File: config.mk
export PLATFORM = asap7
export DESIGN_NAME = fetch_stage_if_id
export DESIGN_NICKNAME = d
export VERILOG_FILES = /design/src/rtl/fetch_stage_if_id.sv
export SDC_FILE = /design/constraint.sdc
export NUM_CORES = 1
export LEC_CHECK = 0
export BUFFER_PORTS_ARGS = -buffer_cell BUFx2_ASAP7_75t_R
export CORE_ASPECT_RATIO = 1.1
export CORE_MARGIN = 2
export CORE_UTILIZATION = 45
export CORNER = BC
export CTS_CLUSTER_SIZE = 14
export DETAILED_ROUTE_END_ITERATION = 8
export HOLD_SLACK_MARGIN = 8.0
export PLACE_DENSITY = 0.7
export SLEW_MARGIN = 20
export SYNTH_ARGS = -nofsm -noshare
export SYNTH_HDL_FRONTEND = slang
export SYNTH_SLANG_ARGS = --single-unit
export TNS_END_PERCENT = 10
File: constraint.sdc
# times in ps, capacitances in fF
create_clock -name clk -period 190 [get_ports clk]
set_input_delay 19 -clock clk [delete_from_list [all_inputs] [get_ports clk]]
set_output_delay 19 -clock clk [all_outputs]
set_load 1 [all_outputs]
File: src/rtl/fetch_stage_if_id.sv
// Instruction-fetch stage: owns the PC, issues instruction-memory requests and
// produces the IF/ID pipeline register, with load-use stall and redirect handling.
module fetch_stage_if_id #(
    parameter logic [31:0] RESET_PC  = 32'h0000_0000,
    parameter logic [31:0] NOP_INSTR = 32'h0000_0000
) (
    input  logic        clk,
    input  logic        reset,
    input  logic [31:0] next_pc,
    input  logic        pc_src_taken,
    input  logic        stall,
    output logic [31:0] imem_addr,
    output logic        imem_req,
    input  logic [31:0] imem_rdata,
    input  logic        imem_ready,
    output logic [31:0] pc_plus_4,
    output logic [31:0] if_id_instr,
    output logic [31:0] if_id_pc_plus_4,
    output logic        if_id_valid
);

    typedef enum logic [1:0] {
        S_FETCH = 2'd0,
        S_HELD  = 2'd1,
        S_KILL  = 2'd2
    } state_t;

    state_t      state_r,      state_nxt_s;
    logic [31:0] pc_r,         pc_nxt_s;
    logic [31:0] instr_r,      instr_nxt_s;
    logic [31:0] pc4_r,        pc4_nxt_s;
    logic        valid_r,      valid_nxt_s;
    logic [31:0] hold_instr_r, hold_instr_nxt_s;
    logic [31:0] hold_pc4_r,   hold_pc4_nxt_s;
    logic [31:0] redir_pc_r,   redir_pc_nxt_s;
    logic [31:0] pc4_s;

    assign pc4_s           = pc_r + 32'd4;
    assign pc_plus_4       = pc4_s;
    assign imem_addr       = pc_r;
    assign imem_req        = (state_r != S_HELD);
    assign if_id_instr     = instr_r;
    assign if_id_pc_plus_4 = pc4_r;
    assign if_id_valid     = valid_r;

    // State register update; reset returns to FETCH at RESET_PC with a bubble in IF/ID.
    always_ff @(posedge clk) begin
        if (reset) begin
            state_r      <= S_FETCH;
            pc_r         <= RESET_PC;
            instr_r      <= NOP_INSTR;
            pc4_r        <= 32'h0000_0000;
            valid_r      <= 1'b0;
            hold_instr_r <= 32'h0000_0000;
            hold_pc4_r   <= 32'h0000_0000;
            redir_pc_r   <= 32'h0000_0000;
        end else begin
            state_r      <= state_nxt_s;
            pc_r         <= pc_nxt_s;
            instr_r      <= instr_nxt_s;
            pc4_r        <= pc4_nxt_s;
            valid_r      <= valid_nxt_s;
            hold_instr_r <= hold_instr_nxt_s;
            hold_pc4_r   <= hold_pc4_nxt_s;
            redir_pc_r   <= redir_pc_nxt_s;
        end
    end

    // Next-state logic: stall outranks redirect; a pending request is never abandoned.
    always_comb begin
        state_nxt_s      = state_r;
        pc_nxt_s         = pc_r;
        instr_nxt_s      = instr_r;
        pc4_nxt_s        = pc4_r;
        valid_nxt_s      = valid_r;
        hold_instr_nxt_s = hold_instr_r;
        hold_pc4_nxt_s   = hold_pc4_r;
        redir_pc_nxt_s   = redir_pc_r;

        case (state_r)
            S_FETCH: begin
                if (stall) begin
                    if (imem_ready) begin
                        hold_instr_nxt_s = imem_rdata;
                        hold_pc4_nxt_s   = pc4_s;
                        pc_nxt_s         = pc4_s;
                        state_nxt_s      = S_HELD;
                    end else begin
                        state_nxt_s      = S_FETCH;
                    end
                end else if (pc_src_taken) begin
                    instr_nxt_s = NOP_INSTR;
                    pc4_nxt_s   = 32'h0000_0000;
                    valid_nxt_s = 1'b0;
                    if (imem_ready) begin
                        pc_nxt_s       = next_pc;
                    end else begin
                        // The outstanding fetch must complete before the target is issued.
                        redir_pc_nxt_s = next_pc;
                        state_nxt_s    = S_KILL;
                    end
                end else if (imem_ready) begin
                    instr_nxt_s = imem_rdata;
                    pc4_nxt_s   = pc4_s;
                    valid_nxt_s = 1'b1;
                    pc_nxt_s    = pc4_s;
                end else begin
                    instr_nxt_s = NOP_INSTR;
                    pc4_nxt_s   = 32'h0000_0000;
                    valid_nxt_s = 1'b0;
                end
            end
            S_HELD: begin
                if (stall) begin
                    state_nxt_s = S_HELD;
                end else if (pc_src_taken) begin
                    instr_nxt_s = NOP_INSTR;
                    pc4_nxt_s   = 32'h0000_0000;
                    valid_nxt_s = 1'b0;
                    pc_nxt_s    = next_pc;
                    state_nxt_s = S_FETCH;
                end else begin
                    instr_nxt_s = hold_instr_r;
                    pc4_nxt_s   = hold_pc4_r;
                    valid_nxt_s = 1'b1;
                    state_nxt_s = S_FETCH;
                end
            end
            S_KILL: begin
                if (stall) begin
                    valid_nxt_s = valid_r;
                end else begin
                    instr_nxt_s = NOP_INSTR;
                    pc4_nxt_s   = 32'h0000_0000;
                    valid_nxt_s = 1'b0;
                end
                if (imem_ready) begin
                    pc_nxt_s    = redir_pc_r;
                    state_nxt_s = S_FETCH;
                end else begin
                    state_nxt_s = S_KILL;
                end
            end
            default: begin
                state_nxt_s = S_FETCH;
                instr_nxt_s = NOP_INSTR;
                pc4_nxt_s   = 32'h0000_0000;
                valid_nxt_s = 1'b0;
            end
        endcase
    end

endmodule

==> run summary, run 1 <==
Slowest CP cell = OR5x2
GR Util All Layers = 9.93%
Core footprint = 329 µm²
Multi-input logic area = 78.3 µm²
Final worst-path setup slack = -85.1 ps
Syn_nets = 1,233
First-pass GRT wire length = 6400 µm
Most frequent CP cell = BUFx3
Total count of hold-check failures in the final report = 0
Startpoint Class = flip-flop
Reg2Reg Depth = 10
Slowest cell delay on critical path = 45 ps
Via count = 13,300
Yosys reg bits = 195
Crit Path Max Fanout = 6
Deepest clock path buffer count = 2
CP delay by family, top = simple AND/OR/NAND/NOR gates
RSZ-0062 raised after global routing = true
Status = finished, violations left
Register area share after synthesis = 37.7%
Root buf cell = BUFx4
Cells after synthesis = 1,164
HPWL after detailed placement = 3020 µm
DRT antenna net count = 0
IO buf count = 198
Hold Path Depth = 5
Vias in the first global route = 11,700
Die Wd = 21.5 µm
Crit. End Element = primary output
Row count = 70
Crit path required time = 171 ps
Reg2Reg Launch Point = imem_addr[3]
Drt initial violations = 433
Num ports = 199
Worst hold start = next_pc[9]
Area post-placement = 174 µm²
Final #Nets = 1,710
Netlist cell types = 38
Max transition margin = 72.1%
Mapped cell area = 151 µm²
# Max-Cap Violations = 0
Hold Crit Class = in -> reg
Fin. max-slew vios = 0
Post-synth top cells = 195 x DFFHQNx1, 191 x INVx1, 145 x OA211x2
Post-synth top flop = DFFHQNx1
Leak Pwr = 134 nW
Gpl congestion = 0.587
CTS tree = built
Cell with the most instances after synthesis = DFFHQNx1
Worst-path clk slew = 19 ps
Die ar. = 498 µm²
# diodes = 0
Failing checks = negative setup slack
Die Y-Extent = 23.2 µm
Final core utilization = 61.8%
Top cells by area, synth = DFFHQNx1 38%, OA211x2 11%, AO221x1 6.0%
CP Buf/Inv Count = 2
Hold Path Sink = redir_pc_r[9]
Worst Setup Path Type = reg -> out
Ys async rst share = 0%
Drt first pass iters = 5
Share of layout cells above drive strength 1 = 55.7%
Clk Latency, worst-skew pair = 67 ps
Synth Warn # = 1
Final worst clock skew = 5.79 ps
Final setup viols = 113
Initial Utilization = 45.9%
Clock tree sinks = 195
Tightest Pin Transition = 89.2 ps
Crit path cell chain = BUFx3 > OR5x2 > OR2x2 > OR3x1 > OA21x2 > BUFx3
Post-synth top area cell = DFFHQNx1
Via count normalized by instance count = 7.44
Fmax = 3.64 GHz
Worst IR drop on VDD = 0.00793 V
Worst EP arrival = 256 ps
Fill cells = 1,648
R2r endpoint = imem_addr[26]
Syn Area/Cell = 0.130 µm²
CTS buffer count = 17
GRT overflow = 0
Period utilization = 145%
Routed WL = 4250 µm
Residual DRC count = 0
Largest net degree at the start of global routing = 70
Area grow syn2layout = 34.6%
FF/Latch Area = 56.9 µm²
Routed WL per cell = 2.37 µm
H-Tree Depth = 4
R2r setup slk = -51 ps
Power density over the cells = 20,300 nW/µm²
Share of the synthesized area in the top cell type = 37.7%
Final instance area = 203 µm²
Post-layout min period = 275 ps
[state kept, by name, indices dropped and copies added (netlist names)]
name / cells
if_id_instr: 32
if_id_valid: 1
imem_addr: 32
hold_pc4_r: 32
state_r: 2
hold_instr_r: 32
if_id_pc_plus_4: 32
redir_pc_r: 32
[kinds of logic after synthesis]
logic type,Yosys count,share of synthesized area [%]
AO/OA/AOI/OAI,371,31.7
XOR/XNOR,29,3.10
buffers and inverters,303,11.2
flip-flops,195,37.7
AND/OR/NAND/NOR,266,16.2
[power breakdown]
part	switching [mW]	leakage [nW]	internal [mW]
sequential	0.0493	31.8	1.68
clock	0.662	5.16	0.689
combinational	0.469	97.4	0.566
[timing repair]
action | CTS | global route
endpoints found under the hold margin | 150 | 3
cloned | 1 | 0
pin swaps | 51 | 33
setup buffers | 38 | 6
resized for setup | 86 | 37
hold buffers | 189 | 3
endpoints found under the setup margin | 177 | 184
[worst register-to-register path, delay by kind of cell (launching register included)]
kind / cells / stage delay (ps)
compound gates: 1 / 10
buf+inv: 5 / 77
simple gates: 3 / 74
xor+xnor: 1 / 26
flops: 1 / 42
[how the worst max path moves through the flow]
stage	startpoint	endpoint	slack, ps	cells after the start
after global placement	imem_addr[4]	pc_plus_4[25]	-30	7
after CTS	imem_addr[6]	pc_plus_4[26]	-84	6
final	imem_addr[3]	pc_plus_4[30]	-85	6
after floorplan	imem_addr[2]	if_id_pc_plus_4[28]	-38	8
after detailed placement	imem_addr[4]	pc_plus_4[25]	-32	7
after global routing	imem_addr[6]	pc_plus_4[26]	-92	6
[per-stage QoR]
| step | setup TNS (ps) | setup slack [ps] | cells | hold WS [ps] | total power [mW] |
|---|---|---|---|---|---|
| after floorplan | -2164 | -38.2 | 1164 | 28.1 | 2.37 |
| after global placement | -2102 | -29.9 | 1525 | 42.3 | 2.65 |
| after detailed placement | -2205 | -31.9 | 1525 | 42.0 | 2.66 |
| after CTS | -3235 | -84.0 | 1784 | 8.07 | 4.10 |
| after global routing | -4020 | -91.5 | 1793 | 8.04 | 4.22 |
| final | -3570 | -85.1 | 1793 | 9.44 | 4.12 |
[metal layers]
layer  GRT usage [%]  vias up  routed length (µm)
M7                 0        -                   0
M6                 0        0                   0
M5              1.88        0                 108
M4              3.20      131                 449
M3              20.9      852                2110
M2              22.1     7268                1580
M1                 -     5085                   -
[layout make-up]
cell class	instances	area share [%]
Timing Repair Buffer	568	23.9
Inverter	192	4.22
Sequential cell	195	28.0
Clock inverter	11	1.13
Tap cell	140	2.01
Multi-Input combinational cell	667	38.6
Clock buffer	20	2.10
[layout by cell type (no fill, tap or decap), drive strengths merged, types with 38 or more instances in the layout]
master and count:
NAND2 62, OR2 42, BUF 588, AO221 62, INV 198, OA21 38, OR3 47, DFFHQN 195
OA211 145
No activity file was read; power rests on OpenSTA's default activity.
==> inputs of run 2 (changes only) <==
--- a/config.mk
+++ b/config.mk
@@ -7,13 +7,12 @@
 export LEC_CHECK = 0
 export BUFFER_PORTS_ARGS = -buffer_cell BUFx2_ASAP7_75t_R
 export CORE_ASPECT_RATIO = 1.1
-export CORE_MARGIN = 2
-export CORE_UTILIZATION = 45
+export CORE_MARGIN = 0.75
+export CORE_UTILIZATION = 25
 export CORNER = BC
 export CTS_CLUSTER_SIZE = 14
 export DETAILED_ROUTE_END_ITERATION = 8
 export HOLD_SLACK_MARGIN = 8.0
-export PLACE_DENSITY = 0.7
 export SLEW_MARGIN = 20
 export SYNTH_ARGS = -nofsm -noshare
 export SYNTH_HDL_FRONTEND = slang
==> run 2 against run 1 <==
Net effect:
- the run still ends with negative setup slack unresolved
- global-route usage down 2.0 points
- worst setup slack worse by 1.0 ps
- clock skew rose by 3.8 ps
- die area is 36% higher
- cell area is 2.8% higher
- largest cell class unchanged
==> run summary, run 2 (same netlist as run 1, synthesis figures left out) <==
Status = finished, violations left
Failing checks = negative setup slack
Worst Setup Path Type = reg -> out
DRT antenna net count = 0 (unchanged)
Commonest non-fill, non-tap cell in the layout = BUFx2
Commonest cells after routing, fill and taps aside = 366 x BUFx2, 193 x DFFHQNx1, 183 x INVx1
Vias in the first global route = 12,100 (+3.1%)
Hold Crit Class = in -> reg
Die ar. = 679 µm² (+36%)
Gpl congestion = 0.581 (-1.0%)
Flop pwr share = 38.8% (-3.2 points)
Power density over the cells = 21,400 nW/µm² (+5.7%)
Max transition margin = 76.7% (+4.6 points)
HPWL after detailed placement = 3290 µm (+9.2%)
Fin. max-slew vios = 0 (unchanged)
Post-layout min period = 276 ps (+1.02 ps)
Crit Path Max Fanout = 4 (-2)
# diodes = 0 (unchanged)
Drt initial violations = 313 (-28%)
Share of layout cells above drive strength 1 = 56.9% (+1.3 points)
Initial Utilization = 25.1% (-21 points)
Drt first pass iters = 4 (-1)
Clk Latency, worst-skew pair = 66 ps (about the same)
Crit path required time = 171 ps (about the same)
Setup TNS = -3268 ps (+302 ps)
Largest net degree at the start of global routing = 42 (-40%)
Residual DRC count = 0 (unchanged)
First-pass GRT wire length = 6670 µm (+4.2%)
Die Wd = 24.9 µm (+16%)
Final worst clock skew = 9.63 ps (+3.83 ps)
H-Tree Depth = 4 (unchanged)
Num ports = 199 (unchanged)
Final #Nets = 1,733 (+1.3%)
RSZ-0062 raised after global routing = true
Clock share of power = 37.6% (+4.8 points)
Area grow syn2layout = 38.4%
Fill cells = 2,792 (+69%)
Routed WL per cell = 2.40 µm (+1.2%)
Sw Pwr = 1.29 mW (+9.3%)
Core footprint = 600 µm² (+82%)
Row count = 95 (+36%)
GRT overflow = 0 (unchanged)
GR Util All Layers = 7.89% (-2.0 points)
Clock tree sinks = 195 (unchanged)
R2r endpoint = imem_addr[26]
Worst-path clk slew = 12 ps (-7 ps)
Final worst-path setup slack = -86.1 ps (-1.02 ps)
Worst IR drop on VDD = 0.00949 V (+20%)
Via count = 13,300 (-0.29%)
# Max-Cap Violations = 0 (unchanged)
Crit. End Element = primary output
Hold Path Depth = 4 (-1)
Startpoint Class = flip-flop
Hold Path Sink = if_id_instr[30]
Period utilization = 145% (+0.54 points)
Leak Pwr = 139 nW (+3.2%)
Reg2Reg Launch Point = imem_addr[5]
Worst EP arrival = 257 ps (about the same)
Via count normalized by instance count = 7.12 (-4.2%)
Tightest Pin Transition = 74.5 ps (-14.7 ps)
IO buf count = 198 (unchanged)
Final core utilization = 34.8% (-27 points)
WHS = 12.0 ps (+2.59 ps)
CTS buffer count = 17 (unchanged)
Worst hold start = imem_rdata[30]
Internal Power = 3.18 mW (+8.3%)
Total count of hold-check failures in the final report = 0 (unchanged)
Die Y-Extent = 27.3 µm (+17%)
Fmax = 3.62 GHz (-0.37%)
CTS tree = built
Sw Ratio = 28.9% (+0.17 points)
Root buf cell = BUFx8
Deepest clock path buffer count = 2 (unchanged)
Comb pwr share = 23.6% (-1.5 points)
Reg2Reg Depth = 9 (-1)
Routed WL = 4470 µm (+5.4%)
Final setup viols = 165 (+46%)
R2r setup slk = -37 ps (+13 ps)
-- run 2: worst max-delay path, cell delays in order (launching register included) --
cell,delay [ps]
DFFHQNx1,39
OR5x1,43
BUFx3,20
OR2x2,19
OR4x1,34
XNOR2x1,20
BUFx3,15
-- run 2: layout make-up --
class / count / area, µm² / area share, %
Clock buffer: 19 / 5.66 / 2.71
Clock inverter: 13 / 2.38 / 1.14
Inverter: 192 / 8.56 / 4.10
Multi-Input combinational cell: 667 / 78.9 / 37.8
Sequential cell: 195 / 56.9 / 27.3
Tap cell: 190 / 5.54 / 2.66
Timing Repair Buffer: 591 / 50.7 / 24.3
-- run 2: repair_timing --
item                       in CTS  in global routing
pin swaps                      52                 46
hold buffers                  192                  0
gates cloned                    2                  0
hold endpoints to repair      144                  0
setup endpoints to repair     201                195
setup buffers                  20                 20
resized for setup              76                 51
-- run 2: metrics by stage --
step	instance area, µm²	total power, mW	setup slack [ps]	std cells
finish	209	4.47	-86.1	1867
global route	209	4.58	-92.4	1867
CTS	205	4.46	-89.0	1847
detailed placement	178	2.68	-30.5	1601
global placement	178	2.68	-30.7	1601
floorplan	151	2.37	-38.2	1164
-- run 2: worst max-delay path by stage --
| stage | startpoint | to | slack [ps] |
|---|---|---|---|
| after detailed placement | imem_addr[10] | pc_plus_4[21] | -31 |
| after global placement | imem_addr[10] | pc_plus_4[21] | -31 |
| after floorplan | imem_addr[2] | if_id_pc_plus_4[28] | -38 |
| after global routing | imem_addr[8] | pc_plus_4[26] | -92 |
| final | imem_addr[23] | pc_plus_4[26] | -86 |
| after CTS | imem_addr[6] | pc_plus_4[26] | -89 |
-- run 2: per-layer routing --
metal  global-route usage, %  wire length, µm
M6                         0                0
M4                      2.61              407
M5                      2.12              153
M7                         0                0
M3                      16.0             2160
M2                      17.7             1750
-- run 2: power by group through the flow --
stage          Clock [mW]  Sequential, mW  Combinational [mW]
3_5_place_dp            0            1.78               0.901
2_1_floorplan           0            1.79               0.587
4_1_cts              1.70            1.73                1.03
6_report             1.68            1.73                1.05
5_1_grt              1.74            1.74                1.10
3_3_place_gp            0            1.78               0.898
==> inputs of run 3 (changes only) <==
--- a/config.mk
+++ b/config.mk
@@ -13,6 +13,7 @@
 export CTS_CLUSTER_SIZE = 14
 export DETAILED_ROUTE_END_ITERATION = 8
 export HOLD_SLACK_MARGIN = 8.0
+export REMOVE_ABC_BUFFERS = 1
 export SLEW_MARGIN = 20
 export SYNTH_ARGS = -nofsm -noshare
 export SYNTH_HDL_FRONTEND = slang
==> run 3 against run 2 <==
Net effect:
- the run still ends with negative setup slack unresolved
- wire length decreased by 1.5%
- clock-buffer cell count increased by 6
- sequential cell count unchanged
- sequential power about the same
- via count decreased by 1.3%
- global-route usage decreased by 0.12 points
==> run summary, run 3 (same netlist as run 1, synthesis figures left out) <==
Startpoint Class = flip-flop
Worst IR drop on VDD = 0.0116 V (+22%)
Worst EP arrival = 252 ps (-5 ps)
Deepest clock path buffer count = 2 (unchanged)
Clk Latency, worst-skew pair = 63 ps (-3 ps)
Largest net degree at the start of global routing = 66 (+57%)
Row count = 95 (unchanged)
Sw Pwr = 1.23 mW (-4.4%)
M4 wire len = 421 µm (+3.4%)
Clock tree sinks = 195 (unchanged)
Internal Power = 3.45 mW (+8.5%)
Drt initial violations = 260 (-17%)
Sw Ratio = 26.3% (-2.5 points)
Leak Pwr = 136 nW (-1.9%)
M2 WL = 1640 µm (-6.0%)
Via count = 13,100 (-1.3%)
# diodes = 0 (unchanged)
Initial Utilization = 25.1% (unchanged)
Multi-input logic area = 78.3 µm² (-0.76%)
Core footprint = 600 µm² (unchanged)
Drt first pass iters = 4 (unchanged)
FF/Latch Area = 56.9 µm² (about the same)
Commonest non-fill, non-tap cell in the layout = BUFx2
Final #Nets = 1,691 (-2.4%)
Tightest Pin Transition = 99.4 ps (+24.8 ps)
Worst-path clk slew = 13 ps (about the same)
Dpl cells = 1,600 (-0.062%)
Flop pwr share = 37.0% (-1.8 points)
GRT overflow = 0 (unchanged)
H-Tree Depth = 4 (unchanged)
Die Y-Extent = 27.3 µm (unchanged)
HPWL after detailed placement = 3280 µm (-0.29%)
Routed WL = 4410 µm (-1.5%)
Final setup viols = 146 (-12%)
Crit path required time = 171 ps (about the same)
Status = finished, violations left
Commonest cells after routing, fill and taps aside = 343 x BUFx2, 194 x DFFHQNx1, 186 x INVx1
DRT antenna net count = 0 (unchanged)
Area grow syn2layout = 36.4%
Residual DRC count = 0 (unchanged)
Root buf cell = BUFx8
CTS buffer count = 17 (unchanged)
Die Wd = 24.9 µm (unchanged)
Share of layout cells above drive strength 1 = 55.4% (-1.6 points)
Num ports = 199 (unchanged)
Via count normalized by instance count = 7.19 (+0.95%)
Non-Filler Instances = 1,825 (-2.2%)
Crit Path Max Fanout = 3 (-1)
Failing checks = negative setup slack
Period utilization = 143% (-2.5 points)
Vias in the first global route = 11,900 (-1.6%)
Comb pwr share = 22.1% (-1.5 points)
Hold Crit Class = in -> reg
# Max-Cap Violations = 0 (unchanged)
RSZ-0062 raised after global routing = true
Final worst-path setup slack = -81.4 ps (+4.66 ps)
IO buf count = 198 (unchanged)
First-pass GRT wire length = 6560 µm (-1.5%)
Crit. End Element = primary output
M3 wire len = 2220 µm (+2.5%)
Clock share of power = 41.0% (+3.4 points)
Fin. max-slew vios = 0 (unchanged)
Post-layout min period = 271 ps (-4.66 ps)
Pre-CTS setup slack = -27.0 ps (+3.46 ps)
Fill cells = 2,794 (+0.072%)
CTS tree = built
Total count of hold-check failures in the final report = 0 (unchanged)
Power density over the cells = 22,800 nW/µm² (+6.3%)
Fmax = 3.68 GHz (+1.7%)
Max transition margin = 68.9% (-7.8 points)
Die ar. = 679 µm² (unchanged)
GR Util All Layers = 7.77% (-0.12 points)
Routed WL per cell = 2.42 µm (+0.82%)
Gpl congestion = 0.553 (-4.9%)
Final worst clock skew = 5.82 ps (-3.80 ps)
Worst Setup Path Type = reg -> out
[run 3: cell types whose count changed in the layout (fill, tap and decap cells not counted), sizes merged]
cell	previous run	this run
CKINVDC	4	3
BUF	610	574
INV	201	196
[run 3: final timing paths]
check / from / endpoint / slack [ps] / depth (start not counted)
worst max-delay path: imem_addr[10] / pc_plus_4[26] / -81 / 6
worst min-delay path: reset / hold_pc4_r[29] / 11 / 4
worst max register to register: imem_addr[10] / if_id_pc_plus_4[15] / -36 / 9
worst min register to register: if_id_pc_plus_4[18] / if_id_pc_plus_4[18] / 43 / 1
[run 3: area by class of cell]
| type | instances | share of cell area [%] |
|---|---|---|
| Sequential cell | 195 | 27.7 |
| Timing Repair Buffer | 549 | 23.1 |
| Inverter | 192 | 4.13 |
| Tap cell | 190 | 2.69 |
| Clock inverter | 7 | 0.645 |
| Clock buffer | 25 | 3.75 |
| Multi-Input combinational cell | 667 | 38.1 |
[run 3: timing repair]
item / 4_1_cts / 5_1_grt
hold endpoints to repair: 139 / 0
setup endpoints to repair: 175 / 193
pin swaps: 57 / 42
resized for setup: 74 / 28
setup buffers: 19 / 8
hold buffers: 165 / 0
gates cloned: 1 / 0
[run 3: critical path, stage by stage, from the launching register on]
cell      delay, ps
DFFHQNx1         38
OR5x1            39
OR3x2            31
BUFx6f           16
OR4x1            33
XNOR2x1          19
BUFx3            14
[run 3: layer usage]
layer  GRT usage [%]  vias up  share of wire (%)
M7                 0        -                  0
M6                 0        0                  0
M5              1.88        0                2.8
M4              2.73      147                9.5
M3              16.5      748                 50
M2              16.5     7180                 37
M1                 -     5046                  -
[run 3: stage by stage]
step / instance area, µm² / setup TNS, ps / util [%] / hold slack, ps / power, mW
floorplan: 142 / -23484 / - / 13.7 / 2.34
global route: 206 / -4290 / 34.3 / 8.94 / 4.80
CTS: 204 / -3045 / 34.0 / 8.41 / 4.70
global placement: 179 / -1765 / 29.8 / 42.7 / 2.68
finish: 206 / -3282 / 34.3 / 10.8 / 4.68
detailed placement: 179 / -1911 / 29.8 / 42.5 / 2.68
[run 3: power groups by stage]
stage	clock [mW]	sequential [mW]	combinational [mW]
after floorplan	0	1.80	0.539
after global placement	0	1.78	0.901
after detailed placement	0	1.78	0.904
after CTS	1.94	1.73	1.02
after global routing	1.99	1.74	1.08
final	1.92	1.73	1.03
